`src/rtl/vga_timing_pkg.sv`:
```
// vga_timing_pkg: shared raster timing constants and helpers for vga_timing_gen.
// Contents:
//   - Default 800x600@72Hz horizontal/vertical timing (pixels / lines).
//   - Derived line and frame totals.
//   - phase_e: 2-bit raster phase shared by the horizontal and vertical FSMs.
//   - phase_of(): maps a count onto its phase for a given timing.
package vga_timing_pkg;

  localparam int unsigned DefHActive = 800;
  localparam int unsigned DefHFp     = 56;
  localparam int unsigned DefHSync   = 120;
  localparam int unsigned DefHBp     = 64;

  localparam int unsigned DefVActive = 600;
  localparam int unsigned DefVFp     = 37;
  localparam int unsigned DefVSync   = 6;
  localparam int unsigned DefVBp     = 23;

  localparam int unsigned DefHTotal = DefHActive + DefHFp + DefHSync + DefHBp;  // 1040
  localparam int unsigned DefVTotal = DefVActive + DefVFp + DefVSync + DefVBp;  // 666

  // Count registers are fixed at 12 bits, so totals may not exceed this.
  localparam int unsigned MaxTotal = 4096;

  typedef enum logic [1:0] {
    PhAct   = 2'd0,
    PhFront = 2'd1,
    PhSync  = 2'd2,
    PhBack  = 2'd3
  } phase_e;

  function automatic int unsigned span_total(input int unsigned act, input int unsigned fp,
                                             input int unsigned sync, input int unsigned bp);
    return act + fp + sync + bp;
  endfunction

  function automatic phase_e phase_of(input logic [11:0] pos, input int unsigned act,
                                      input int unsigned fp, input int unsigned sync);
    int unsigned p;
    p = 32'(pos);
    if (p < act) begin
      return PhAct;
    end else if (p < act + fp) begin
      return PhFront;
    end else if (p < act + fp + sync) begin
      return PhSync;
    end else begin
      return PhBack;
    end
  endfunction

endpackage

```
`src/rtl/clk_enable_div.sv`:
```
// clk_enable_div: divides the fabric clock into a one-cycle enable strobe.
// Ports:
//   clk     in   fabric clock
//   reset   in   asynchronous active-high reset
//   en      out  registered strobe, high for one clk every DIV clks
//   en_next out  combinational value en takes at the next edge; lets a consumer update
//                state on the same edge en rises, so its outputs line up with en
// The first en arrives DIV clks after reset release. DIV=1 gives en high every clk.
module clk_enable_div #(
  parameter int unsigned DIV = 2
) (
  input  logic clk,
  input  logic reset,
  output logic en,
  output logic en_next
);

  localparam int unsigned CntW = (DIV > 1) ? $clog2(DIV) : 1;

  logic [CntW-1:0] cnt_q, cnt_d;

  always_comb begin
    en_next = (cnt_q == CntW'(DIV - 1));
    cnt_d   = en_next ? '0 : cnt_q + CntW'(1);
  end

  always_ff @(posedge clk or posedge reset) begin
    if (reset) begin
      cnt_q <= '0;
      en    <= 1'b0;
    end else begin
      cnt_q <= cnt_d;
      en    <= en_next;
    end
  end

endmodule

```
`src/rtl/vga_timing_gen.sv`:
```
// vga_timing_gen: raster timing generator, 800x600@72Hz by default, running on the fabric
// clock with a pixel enable.
// Ports:
//   clk         in   fabric clock
//   reset       in   asynchronous active-high reset
//   decr_en     in   enables decr_tick generation
//   pix_en      out  one-clk strobe every CLK_DIV clks; counters advance with it
//   x_p         out  horizontal count 0..H_TOTAL-1
//   y_p         out  vertical count 0..V_TOTAL-1
//   video_on    out  high inside the visible area
//   hsync       out  SYNC_POL during the horizontal sync interval
//   vsync       out  SYNC_POL during the vertical sync interval
//   frame_start out  one-clk pulse in the clk x_p,y_p become (0,0)
//   decr_tick   out  one-clk pulse with frame_start every DECR_FRAMES frames
// All outputs are registered. Phase, sync and video outputs are computed from the next
// count and registered on the same edge as the count, so they never skew from x_p/y_p.
module vga_timing_gen
  import vga_timing_pkg::*;
#(
  parameter int unsigned CLK_DIV     = 2,
  parameter int unsigned H_ACTIVE    = DefHActive,
  parameter int unsigned H_FP        = DefHFp,
  parameter int unsigned H_SYNC      = DefHSync,
  parameter int unsigned H_BP        = DefHBp,
  parameter int unsigned V_ACTIVE    = DefVActive,
  parameter int unsigned V_FP        = DefVFp,
  parameter int unsigned V_SYNC      = DefVSync,
  parameter int unsigned V_BP        = DefVBp,
  parameter bit          SYNC_POL    = 1'b1,
  parameter int unsigned DECR_FRAMES = 72
) (
  input  logic        clk,
  input  logic        reset,
  input  logic        decr_en,
  output logic        pix_en,
  output logic [11:0] x_p,
  output logic [11:0] y_p,
  output logic        video_on,
  output logic        hsync,
  output logic        vsync,
  output logic        frame_start,
  output logic        decr_tick
);

  localparam int unsigned H_TOTAL = span_total(H_ACTIVE, H_FP, H_SYNC, H_BP);
  localparam int unsigned V_TOTAL = span_total(V_ACTIVE, V_FP, V_SYNC, V_BP);
  localparam int unsigned FcW     = $clog2(DECR_FRAMES + 1);

  if (H_TOTAL > MaxTotal || V_TOTAL > MaxTotal) begin : g_bad_total
    $error("vga_timing_gen: H_TOTAL/V_TOTAL exceed 12-bit count range");
  end
  if (CLK_DIV < 1 || DECR_FRAMES < 1) begin : g_bad_param
    $error("vga_timing_gen: CLK_DIV and DECR_FRAMES must be >= 1");
  end

  logic           adv;  // pix_en rises on this edge
  logic [11:0]    x_d, y_d;
  logic           x_wrap, y_wrap, frame_wrap;
  phase_e         h_ph_q, h_ph_d, v_ph_q, v_ph_d;
  logic [FcW-1:0] fc_q, fc_d;
  logic           tick_d;

  clk_enable_div #(
    .DIV(CLK_DIV)
  ) u_div (
    .clk    (clk),
    .reset  (reset),
    .en     (pix_en),
    .en_next(adv)
  );

  always_comb begin
    x_wrap = (x_p == 12'(H_TOTAL - 1));
    y_wrap = (y_p == 12'(V_TOTAL - 1));
    x_d    = x_p;
    y_d    = y_p;
    if (adv) begin
      if (x_wrap) begin
        x_d = '0;
        y_d = y_wrap ? '0 : y_p + 12'd1;
      end else begin
        x_d = x_p + 12'd1;
      end
    end
    frame_wrap = adv && x_wrap && y_wrap;

    // V phase only moves when y_d changes, i.e. on an x wrap.
    h_ph_d = phase_of(x_d, H_ACTIVE, H_FP, H_SYNC);
    v_ph_d = phase_of(y_d, V_ACTIVE, V_FP, V_SYNC);

    // Dropping decr_en discards the partial count and suppresses any pending tick.
    fc_d   = fc_q;
    tick_d = 1'b0;
    if (!decr_en) begin
      fc_d = '0;
    end else if (frame_wrap) begin
      if (fc_q == FcW'(DECR_FRAMES - 1)) begin
        fc_d   = '0;
        tick_d = 1'b1;
      end else begin
        fc_d = fc_q + FcW'(1);
      end
    end
  end

  always_ff @(posedge clk or posedge reset) begin
    if (reset) begin
      x_p         <= 12'(H_TOTAL - 1);
      y_p         <= 12'(V_TOTAL - 1);
      h_ph_q      <= phase_of(12'(H_TOTAL - 1), H_ACTIVE, H_FP, H_SYNC);
      v_ph_q      <= phase_of(12'(V_TOTAL - 1), V_ACTIVE, V_FP, V_SYNC);
      video_on    <= 1'b0;
      hsync       <= ~SYNC_POL;
      vsync       <= ~SYNC_POL;
      frame_start <= 1'b0;
      decr_tick   <= 1'b0;
      fc_q        <= '0;
    end else begin
      x_p         <= x_d;
      y_p         <= y_d;
      h_ph_q      <= h_ph_d;
      v_ph_q      <= v_ph_d;
      video_on    <= (h_ph_d == PhAct) && (v_ph_d == PhAct);
      hsync       <= (h_ph_d == PhSync) ? SYNC_POL : ~SYNC_POL;
      vsync       <= (v_ph_d == PhSync) ? SYNC_POL : ~SYNC_POL;
      frame_start <= frame_wrap;
      decr_tick   <= tick_d;
      fc_q        <= fc_d;
    end
  end

endmodule

```
`config.mk`:
```
export PLATFORM = ihp-sg13g2
export DESIGN_NAME = vga_timing_gen
export DESIGN_NICKNAME = d
export VERILOG_FILES = /design/src/rtl/vga_timing_pkg.sv /design/src/rtl/clk_enable_div.sv /design/src/rtl/vga_timing_gen.sv
export SDC_FILE = /design/constraint.sdc
export NUM_CORES = 1
export LEC_CHECK = 0
export BUFFER_PORTS_ARGS = -buffer_cell sg13g2_buf_2
export CELL_PAD_IN_SITES_DETAIL_PLACEMENT = 2
export CELL_PAD_IN_SITES_GLOBAL_PLACEMENT = 2
export CORE_MARGIN = 17
export CORE_UTILIZATION = 38
export CTS_CLUSTER_DIAMETER = 150
export DETAILED_ROUTE_END_ITERATION = 10
export PLACE_DENSITY_LB_ADDON = 0.1
export SLEW_MARGIN = 20
export SYNTH_ARGS = -nofsm -noshare
export SYNTH_HDL_FRONTEND = slang
export SYNTH_HIERARCHICAL = 1
export SYNTH_SLANG_ARGS = --single-unit
```
`constraint.sdc`:
```
create_clock -name clk -period 1.7 [get_ports clk]
set_input_delay 0.17 -clock clk [delete_from_list [all_inputs] [get_ports clk]]
set_output_delay 0.17 -clock clk [all_outputs]
set_load 0.1 [all_outputs]
```
==> results_dict.tcl, run 1 <==
set metrics [dict create \
    setup_tns_ns 0 \
    power.density_nw_per_um2 380 \
    fp.dieH_um 132 \
    rsz0062_at_grt "yes" \
    firstDrtPassIters 4 \
    n_tap_cell 0 \
    hpwl_mm 6.06 \
    final_cell_count_no_fill 286 \
    clock_latency_ns 0.23 \
    fp.coreArea_um2 9160 \
    grt_usage_pct 6.47 \
    via_per_inst 6.05 \
    ys_types 31 \
    place_congestion 0.463 \
    swShare_pct 14.3 \
    yosys.area.top_type_share_pct 51.5 \
    cts_buffers 9 \
    n_fill_cell 612 \
    yosysWarnings 4 \
    layout.nets 285 \
    cts.sinks 38 \
    start_util_pct 39.4 \
    outcome "finished, final reports clean" \
    internal_power_uw 1400 \
    min_period_ns 1.57 \
    final_common_cell "buf_2" \
    worstPathRequired_ns 1.80 \
    die_area_um2 17300 \
    arrival_ns 1.67 \
    hp-class "in2reg" \
    drive_above_1_share_pct 24.1 \
    cts_hold_buf 0 \
    syn2layout_area_growth_pct 19.1 \
    io_pins 33 \
    h-tree-depth 3 \
    fin_hold_ws_ns 0.116 \
    slew_headroom_pct 88.5 \
    wl_per_cell_um 27.2 \
    synth_area_leaders "dfrbpq_1 52%, xor2_1 4.4%, nor2_1 4.2%" \
    placedCellCount 263 \
    reg.largest.list "x_p x12, y_p x12, fc_q x7" \
    end_kind "register" \
    drt_iter0_markers 93 \
    slew_viol_final 0 \
    seq_area_um2 1870 \
    post-place-ws_ns 0.0121 \
    cts-root-buf "buf_4" \
    wirelength_mm 7.78 \
    synth-main-ff-cell "dfrbpq_1" \
    die_x_um 132 \
    finalHoldViolCount 0 \
    comb_power_share_pct 1.2 \
    p_sw_uw 233 \
    grt_max_degree 9 \
    finalWorstSetupSlack_ns 0.130 \
    drc 0 \
    leakage_uw 0.312 \
    syn_inst 212 \
    fin_skew_ns 0.00683 \
    synth-seq-cells 38 \
    antenna_found_initial 0 \
    setup_viol 0 \
    syn_avg_cell_area_um2 17.0 \
    peakVddDrop_v 0.00337 \
    post-route-period-util_pct 92.4 \
    ant_nets 0 \
    synth_nets 215 \
    drv_fanout 0 \
    multi_input_area_um2 1660 \
    crit_fanout 7 \
    worstMarginPinSlew_ns 0.289 \
    via_count 1731 \
    path_clk_slew_ns 0.04 \
    yosysSeqAreaShare_pct 51.5 \
    cp-start-kind "register" \
    layout_common_cells "34 x buf_2, 32 x dfrbpq_1, 30 x buf_1" \
    netlist_area_um2 3610 \
    portBuffers 32 \
    seq_power_share_pct 71.8 \
    clockPowerShare_pct 27.0 \
    synth.largest_area_cell "dfrbpq_1" \
    grt.overflow.total 0 \
    tritoncts "built" \
    total_power_uw 1640 \
    critical_path_class "reg2reg" \
    fmax_mhz 637 \
    antenna_cells 0 \
    grt_pass1_wl_mm 12.4 \
    cap_violations 0 \
    cts_buffer_depth 2 \
    grt_pass1_vias 1879 \
    num_rows 25 \
]
-- power groups by stage --
| stage | logic, uW | clock network [uW] | registers (uW) |
|---|---|---|---|
| 2_1_floorplan | 9.75 | 0 | 1190 |
| 3_3_place_gp | 19.3 | 0 | 1190 |
| 3_5_place_dp | 19.6 | 0 | 1190 |
| 4_1_cts | 19.4 | 458 | 1170 |
| 5_1_grt | 21.5 | 492 | 1170 |
| 6_report | 18.9 | 443 | 1180 |
-- cells in the mapped netlist (2+ instances only) --
master	number
or2_1	4
a21o_1	2
inv_2	2
nor4_2	7
xnor2_1	9
a21oi_1	9
nor3_1	10
o21ai_1	11
nand3_1	12
and3_1	4
or3_1	4
a22oi_1	3
nor3_2	2
xor2_1	11
and2_1	7
nor4_1	2
a221oi_1	2
dfrbpq_1	38
nor2_1	21
nand4_1	6
nand3b_1	2
nand2_1	19
inv_1	17
-- cells by family (layout without fill, tap and decap cells) --
group / count (synthesis) / after routing / share of synthesized area (%)
compound gates: 27 / 27 / 7.43
xor+xnor: 20 / 20 / 8.03
buf+inv: 20 / 94 / 3.21
flops: 38 / 38 / 51.5
mux: 1 / 1 / 0.502
simple gates: 106 / 106 / 29.3
-- worst max-delay path: stages, from the launching register on --
cell      delay [ns]
dfrbpq_1        0.25
nor4_2          0.18
and2_2          0.16
buf_1           0.09
nand3_1         0.26
o21ai_1         0.15
and2_1          0.12
nand4_1         0.14
a21oi_1         0.09
-- final timing paths --
kind | startpoint | to | slack (ns) | cells after the start
hold / removal | decr_en | fc_q[6] | 0.12 | 3
setup / recovery | x_p[11] | vsync | 0.13 | 8
hold reg to reg | u_div/en_next | u_div/en | 0.27 | 0
setup reg to reg | x_p[11] | vsync | 0.13 | 8
min in group asynchronous | reset | u_div/en_next | 0.14 | 2
max in group asynchronous | reset | fc_q[5] | 0.96 | 4
-- layer usage --
layer | global-route usage (%) | wire length (um) | vias up
Metal5 | 0 | 0 | -
Metal3 | 9.65 | 3300 | 8
Metal1 | - | - | 912
Metal4 | 0 | 15 | 0
Metal2 | 17.2 | 4460 | 811
-- cell type report --
cell class / instances / area share (%)
Sequential cell: 38 / 43.5
Multi-Input combinational cell: 154 / 38.5
Timing Repair Buffer: 60 / 11.6
Clock buffer: 13 / 3.71
Inverter: 19 / 2.49
Clock inverter: 2 / 0.253
-- repair_timing --
action / 4_1_cts / 5_1_grt
setup buffers: 1 / 7
setup endpoints to repair: 1 / 2
resized for setup: 1 / 10
pin swaps: 1 / 8
-- stage by stage --
stage / util, % / area, um^2
after floorplan: - / 3620
after global placement: 44.2 / 4050
after detailed placement: 44.2 / 4050
after CTS: 46.1 / 4230
after global routing: 47.0 / 4300
final: 47.0 / 4300
Note: power is estimated with default switching activity, not from simulation.
==> inputs of run 2 (changes only) <==
--- a/config.mk
+++ b/config.mk
@@ -12,7 +12,7 @@
 export CORE_UTILIZATION = 38
 export CTS_CLUSTER_DIAMETER = 150
 export DETAILED_ROUTE_END_ITERATION = 10
-export PLACE_DENSITY_LB_ADDON = 0.1
+export PLACE_DENSITY = 0.91
 export SLEW_MARGIN = 20
 export SYNTH_ARGS = -nofsm -noshare
 export SYNTH_HDL_FRONTEND = slang
==> results_dict.tcl, run 2 (synthesis gave the netlist of run 1 again) <==
set metrics [dict create \
    cts.sinks 38 \
    cap_violations 0 \
    path_clk_slew_ns 0.05 \
    antenna_cells 0 \
    start_util_pct 39.4 \
    reg.largest.list "x_p x12, y_p x12, fc_q x7" \
    via_per_inst 6.12 \
    p_sw_uw 238 \
    min_period_ns 1.54 \
    tritoncts "built" \
    outcome "finished, final reports clean" \
    slew_headroom_pct 89.4 \
    grt_usage_pct 6.59 \
    io_pins 33 \
    clockPowerShare_pct 27.3 \
    placed_area_um2 4040 \
    final_common_cell "dfrbpq_1" \
    die_x_um 132 \
    slew_viol_final 0 \
    cts_buffers 9 \
    leakage_uw 0.318 \
    fin_skew_ns 0.00798 \
    drc 0 \
    power.density_nw_per_um2 387 \
    swShare_pct 14.5 \
    die_area_um2 17300 \
    antenna_found_initial 0 \
    syn2layout_area_growth_pct 17.5 \
    post-route-period-util_pct 90.5 \
    hp-class "in2reg" \
    finalHoldViolCount 0 \
    portBuffers 32 \
    worstMarginPinSlew_ns 0.265 \
    drive_above_1_share_pct 22.1 \
    grt.overflow.total 0 \
    drt_iter0_markers 80 \
    num_rows 25 \
    n_tap_cell 0 \
    fmax_mhz 650 \
    drv_fanout 0 \
    rsz0062_at_grt "no" \
    wirelength_mm 7.87 \
    fp.dieH_um 132 \
    setup_tns_ns 0 \
    grt_pass1_wl_mm 12.7 \
    ant_nets 0 \
    seq_power_share_pct 71.6 \
    crit_fanout 6 \
    critical_path_class "reg2reg" \
    firstDrtPassIters 4 \
    end_kind "register" \
    layout_common_cells "36 x dfrbpq_1, 35 x buf_2, 22 x buf_1" \
    place_congestion 0.496 \
    finalInstanceArea_um2 4250 \
    fp.coreArea_um2 9160 \
    layout.nets 279 \
    cp-start-kind "register" \
    peakVddDrop_v 0.00293 \
    cts_buffer_depth 2 \
    internal_power_uw 1400 \
    setup_viol 0 \
    comb_power_share_pct 1.1 \
    h-tree-depth 3 \
    arrival_ns 1.64 \
    grt_max_degree 9 \
    clock_latency_ns 0.24 \
    via_count 1714 \
    wl_per_cell_um 28.1 \
    hpwl_mm 6.10 \
    worstPathRequired_ns 1.80 \
    grt_pass1_vias 1876 \
    cts-root-buf "buf_4" \
]
==> run 2: through the flow <==
stage / hold WS, ns / util, % / worst slack [ns] / total power (uW) / cells
after floorplan: 0.239 / - / 0.0514 / 1200 / 212
after global placement: 0.246 / 44.1 / 0.152 / 1210 / 262
after detailed placement: 0.254 / 44.1 / 0.0914 / 1210 / 262
after CTS: 0.112 / 46.0 / 0.0714 / 1660 / 277
after global routing: 0.105 / 46.3 / 0.00367 / 1700 / 280
final: 0.117 / 46.3 / 0.161 / 1640 / 280
==> run 2: worst max-delay path, stage by stage (launching register included) <==
cell and delay, ns:
dfrbpq_2 0.22, nor4_2 0.19, and3_1 0.22, nand4_1 0.18
a221oi_1 0.21, or3_1 0.13, nand3_1 0.10, a221oi_1 0.16
==> run 2: final timing paths <==
| kind | start | to | slack, ns | cells past startpoint |
|---|---|---|---|---|
| setup / recovery | y_p[2] | video_on | 0.16 | 7 |
| hold / removal | decr_en | fc_q[6] | 0.12 | 3 |
| setup reg to reg | y_p[2] | video_on | 0.16 | 7 |
| hold reg to reg | u_div/en_next | u_div/en | 0.27 | 0 |
| max in group asynchronous | reset | frame_start | 1.01 | 4 |
| min in group asynchronous | reset | u_div/en_next | 0.14 | 2 |
==> run 2: timing repair <==
action,CTS,global route
hold buffers,0,0
endpoints found under the setup margin,0,4
gates resized for setup,0,2
setup buffers,0,3
==> run 2: layout make-up <==
| type | instances | area (um^2) |
|---|---|---|
| fillers | 603 | 4920 |
| flip-flops and latches | 38 | 1870 |
| multi-input cells | 154 | 1640 |
| repair buffers | 54 | 463 |
| clock buffers | 13 | 160 |
| inverters | 19 | 107 |
| clock inverters | 2 | 10.9 |
==> run 2: power groups by stage <==
stage	clock (uW)	combinational (uW)	sequential, uW
6_report	448	18.4	1170
5_1_grt	506	20.7	1170
4_1_cts	463	18.9	1170
3_5_place_dp	0	18.8	1190
3_3_place_gp	0	18.4	1190
2_1_floorplan	0	9.75	1190
==> run 2: metal layers <==
layer   routed length, um  up-vias  track usage (%)  share of wire, %
Metal1                  -      895                -                 -
Metal2               4370      803             16.9                55
Metal3               3400       16             10.1                43
Metal4                 98        0            0.191               1.2
Metal5                  0        -                0                 0
==> inputs of run 3 (changes only) <==
--- a/config.mk
+++ b/config.mk
@@ -5,14 +5,14 @@
 export SDC_FILE = /design/constraint.sdc
 export NUM_CORES = 1
 export LEC_CHECK = 0
-export BUFFER_PORTS_ARGS = -buffer_cell sg13g2_buf_2
 export CELL_PAD_IN_SITES_DETAIL_PLACEMENT = 2
 export CELL_PAD_IN_SITES_GLOBAL_PLACEMENT = 2
 export CORE_MARGIN = 17
-export CORE_UTILIZATION = 38
+export CORE_UTILIZATION = 41
 export CTS_CLUSTER_DIAMETER = 150
 export DETAILED_ROUTE_END_ITERATION = 10
-export PLACE_DENSITY = 0.91
+export DONT_BUFFER_PORTS = 1
+export PLACE_DENSITY = 0.9
 export SLEW_MARGIN = 20
 export SYNTH_ARGS = -nofsm -noshare
 export SYNTH_HDL_FRONTEND = slang
==> results_dict.tcl, run 3 (synthesis gave the netlist of run 1 again) <==
set metrics [dict create \
    min_period_ns 1.55 \
    grt_pass1_wl_mm 12.4 \
    reg.largest.list "x_p x12, y_p x12, fc_q x7" \
    grt_pass1_vias 1798 \
    finalHoldViolCount 0 \
    layout.nets 256 \
    h-tree-depth 3 \
    hp-class "in2reg" \
    num_rows 24 \
    cts-root-buf "buf_4" \
    cp-start-kind "register" \
    start_util_pct 42.6 \
    end_kind "register" \
    slew_viol_final 0 \
    cts_buffer_depth 2 \
    final_util_pct 47.5 \
    wirelength_mm 7.93 \
    cts_buffers 9 \
    tritoncts "built" \
    fp.dieH_um 128 \
    die_area_um2 16400 \
    final_common_cell "dfrbpq_1" \
    fin_skew_ns 0.00854 \
    n_tap_cell 0 \
    fin_hold_ws_ns 0.0457 \
    final_cell_count_no_fill 258 \
    firstDrtPassIters 4 \
    cts.sinks 38 \
    fmax_mhz 644 \
    wl_metal3_mm 3.36 \
    clock_latency_ns 0.23 \
    layout_common_cells "36 x dfrbpq_1, 33 x buf_1, 21 x nor2_1" \
    place_congestion 0.474 \
    ant_nets 0 \
    path_clk_slew_ns 0.04 \
    worstPathRequired_ns 1.80 \
    grt.overflow.total 0 \
    drt_iter0_markers 91 \
    portBuffers 0 \
    placedCellCount 242 \
    antenna_found_initial 0 \
    worstMarginPinSlew_ns 0.529 \
    drc 0 \
    antenna_cells 0 \
    drv_fanout 0 \
    cap_violations 0 \
    syn2layout_area_growth_pct 11.5 \
    grt_usage_pct 7.13 \
    seq_area_um2 1870 \
    multi_input_area_um2 1650 \
    peakVddDrop_v 0.00229 \
    setup_viol 0 \
    post-route-period-util_pct 91.4 \
    leakage_uw 0.286 \
    n_fill_cell 559 \
    drive_above_1_share_pct 12.0 \
    outcome "finished, final reports clean" \
    via_count 1678 \
    wl_per_cell_um 30.7 \
    io_pins 33 \
    slew_headroom_pct 78.9 \
    crit_fanout 5 \
    die_x_um 128 \
    via_per_inst 6.50 \
    arrival_ns 1.65 \
    drt-metal2-wl_mm 4.49 \
    power.density_nw_per_um2 406 \
    critical_path_class "reg2reg" \
    grt_max_degree 9 \
    fp.coreArea_um2 8490 \
    hpwl_mm 6.08 \
    wl_metal4_um 80 \
]
-- run 3: cell count changes in the layout (fill, tap and decap cells not counted) --
| cell | change |
|---|---|
| buf_1 | +11 |
| buf_2 | -32 |
| buf_4 | -1 |
| nor2b_1 | -1 |
| nor2b_2 | +1 |
| nor3_1 | -1 |
| nor3_2 | +1 |
-- run 3: path summary, 6_finish.rpt --
| path | from | endpoint | slack, ns | depth (start not counted) |
|---|---|---|---|---|
| min in group asynchronous | reset | u_div/en | 0.07 | 1 |
| worst max-delay path | x_p[3] | vsync | 0.15 | 8 |
| worst min register to register | u_div/en_next | u_div/en | 0.27 | 0 |
| max in group asynchronous | reset | y_p[11] | 1.03 | 3 |
| worst min-delay path | decr_en | fc_q[6] | 0.05 | 2 |
| worst max register to register | x_p[3] | vsync | 0.15 | 8 |
-- run 3: stage by stage --
stage / setup TNS [ns] / power (uW) / setup WS, ns / instance area [um^2]
4_1_cts: 0 / 1650 / 0.0549 / 4020
2_1_floorplan: 0 / 1200 / 0.0514 / 3620
6_report: 0 / 1640 / 0.146 / 4030
3_5_place_dp: 0 / 1210 / 0.00510 / 3830
3_3_place_gp: 0 / 1210 / 0.0555 / 3830
5_1_grt: -0.000285 / 1690 / -0.000285 / 4030
-- run 3: layout make-up --
type | instances | area share, %
clock buffer | 14 | 4.14
clock inverter | 2 | 0.270
inverter | 19 | 2.66
multi-input combinational | 154 | 41.0
sequential | 38 | 46.3
timing repair buffer | 31 | 5.72
-- run 3: worst max-delay path, cell delays in order, from the launching register on --
cell and delay [ns]:
dfrbpq_1 0.21, nor3_1 0.21, nand2_2 0.18, nor3_2 0.17, buf_1 0.16, a21o_1 0.15
nand2_1 0.08, or3_1 0.17, a21oi_1 0.09
-- run 3: where the power goes --
group	internal (uW)	switching, uW
Sequential	1180	0.000000000000361
Clock	230	215
Combinational	2.26	14.3
Total	1410	229
-- run 3: repair_timing --
| item | CTS | global route |
|---|---|---|
| hold buffers | 0 | 0 |
| endpoints found under the setup margin | 2 | 4 |
| gates resized for setup | 1 | 5 |
| setup buffers | 0 | 0 |
-- run 3: routing by layer --
metal / up-vias / GRT usage [%] / part of all wire (%)
Metal5: - / 0 / 0
Metal2: 810 / 19.0 / 57
Metal4: 0 / 0 / 1.0
Metal1: 854 / - / -
Metal3: 14 / 10.5 / 42
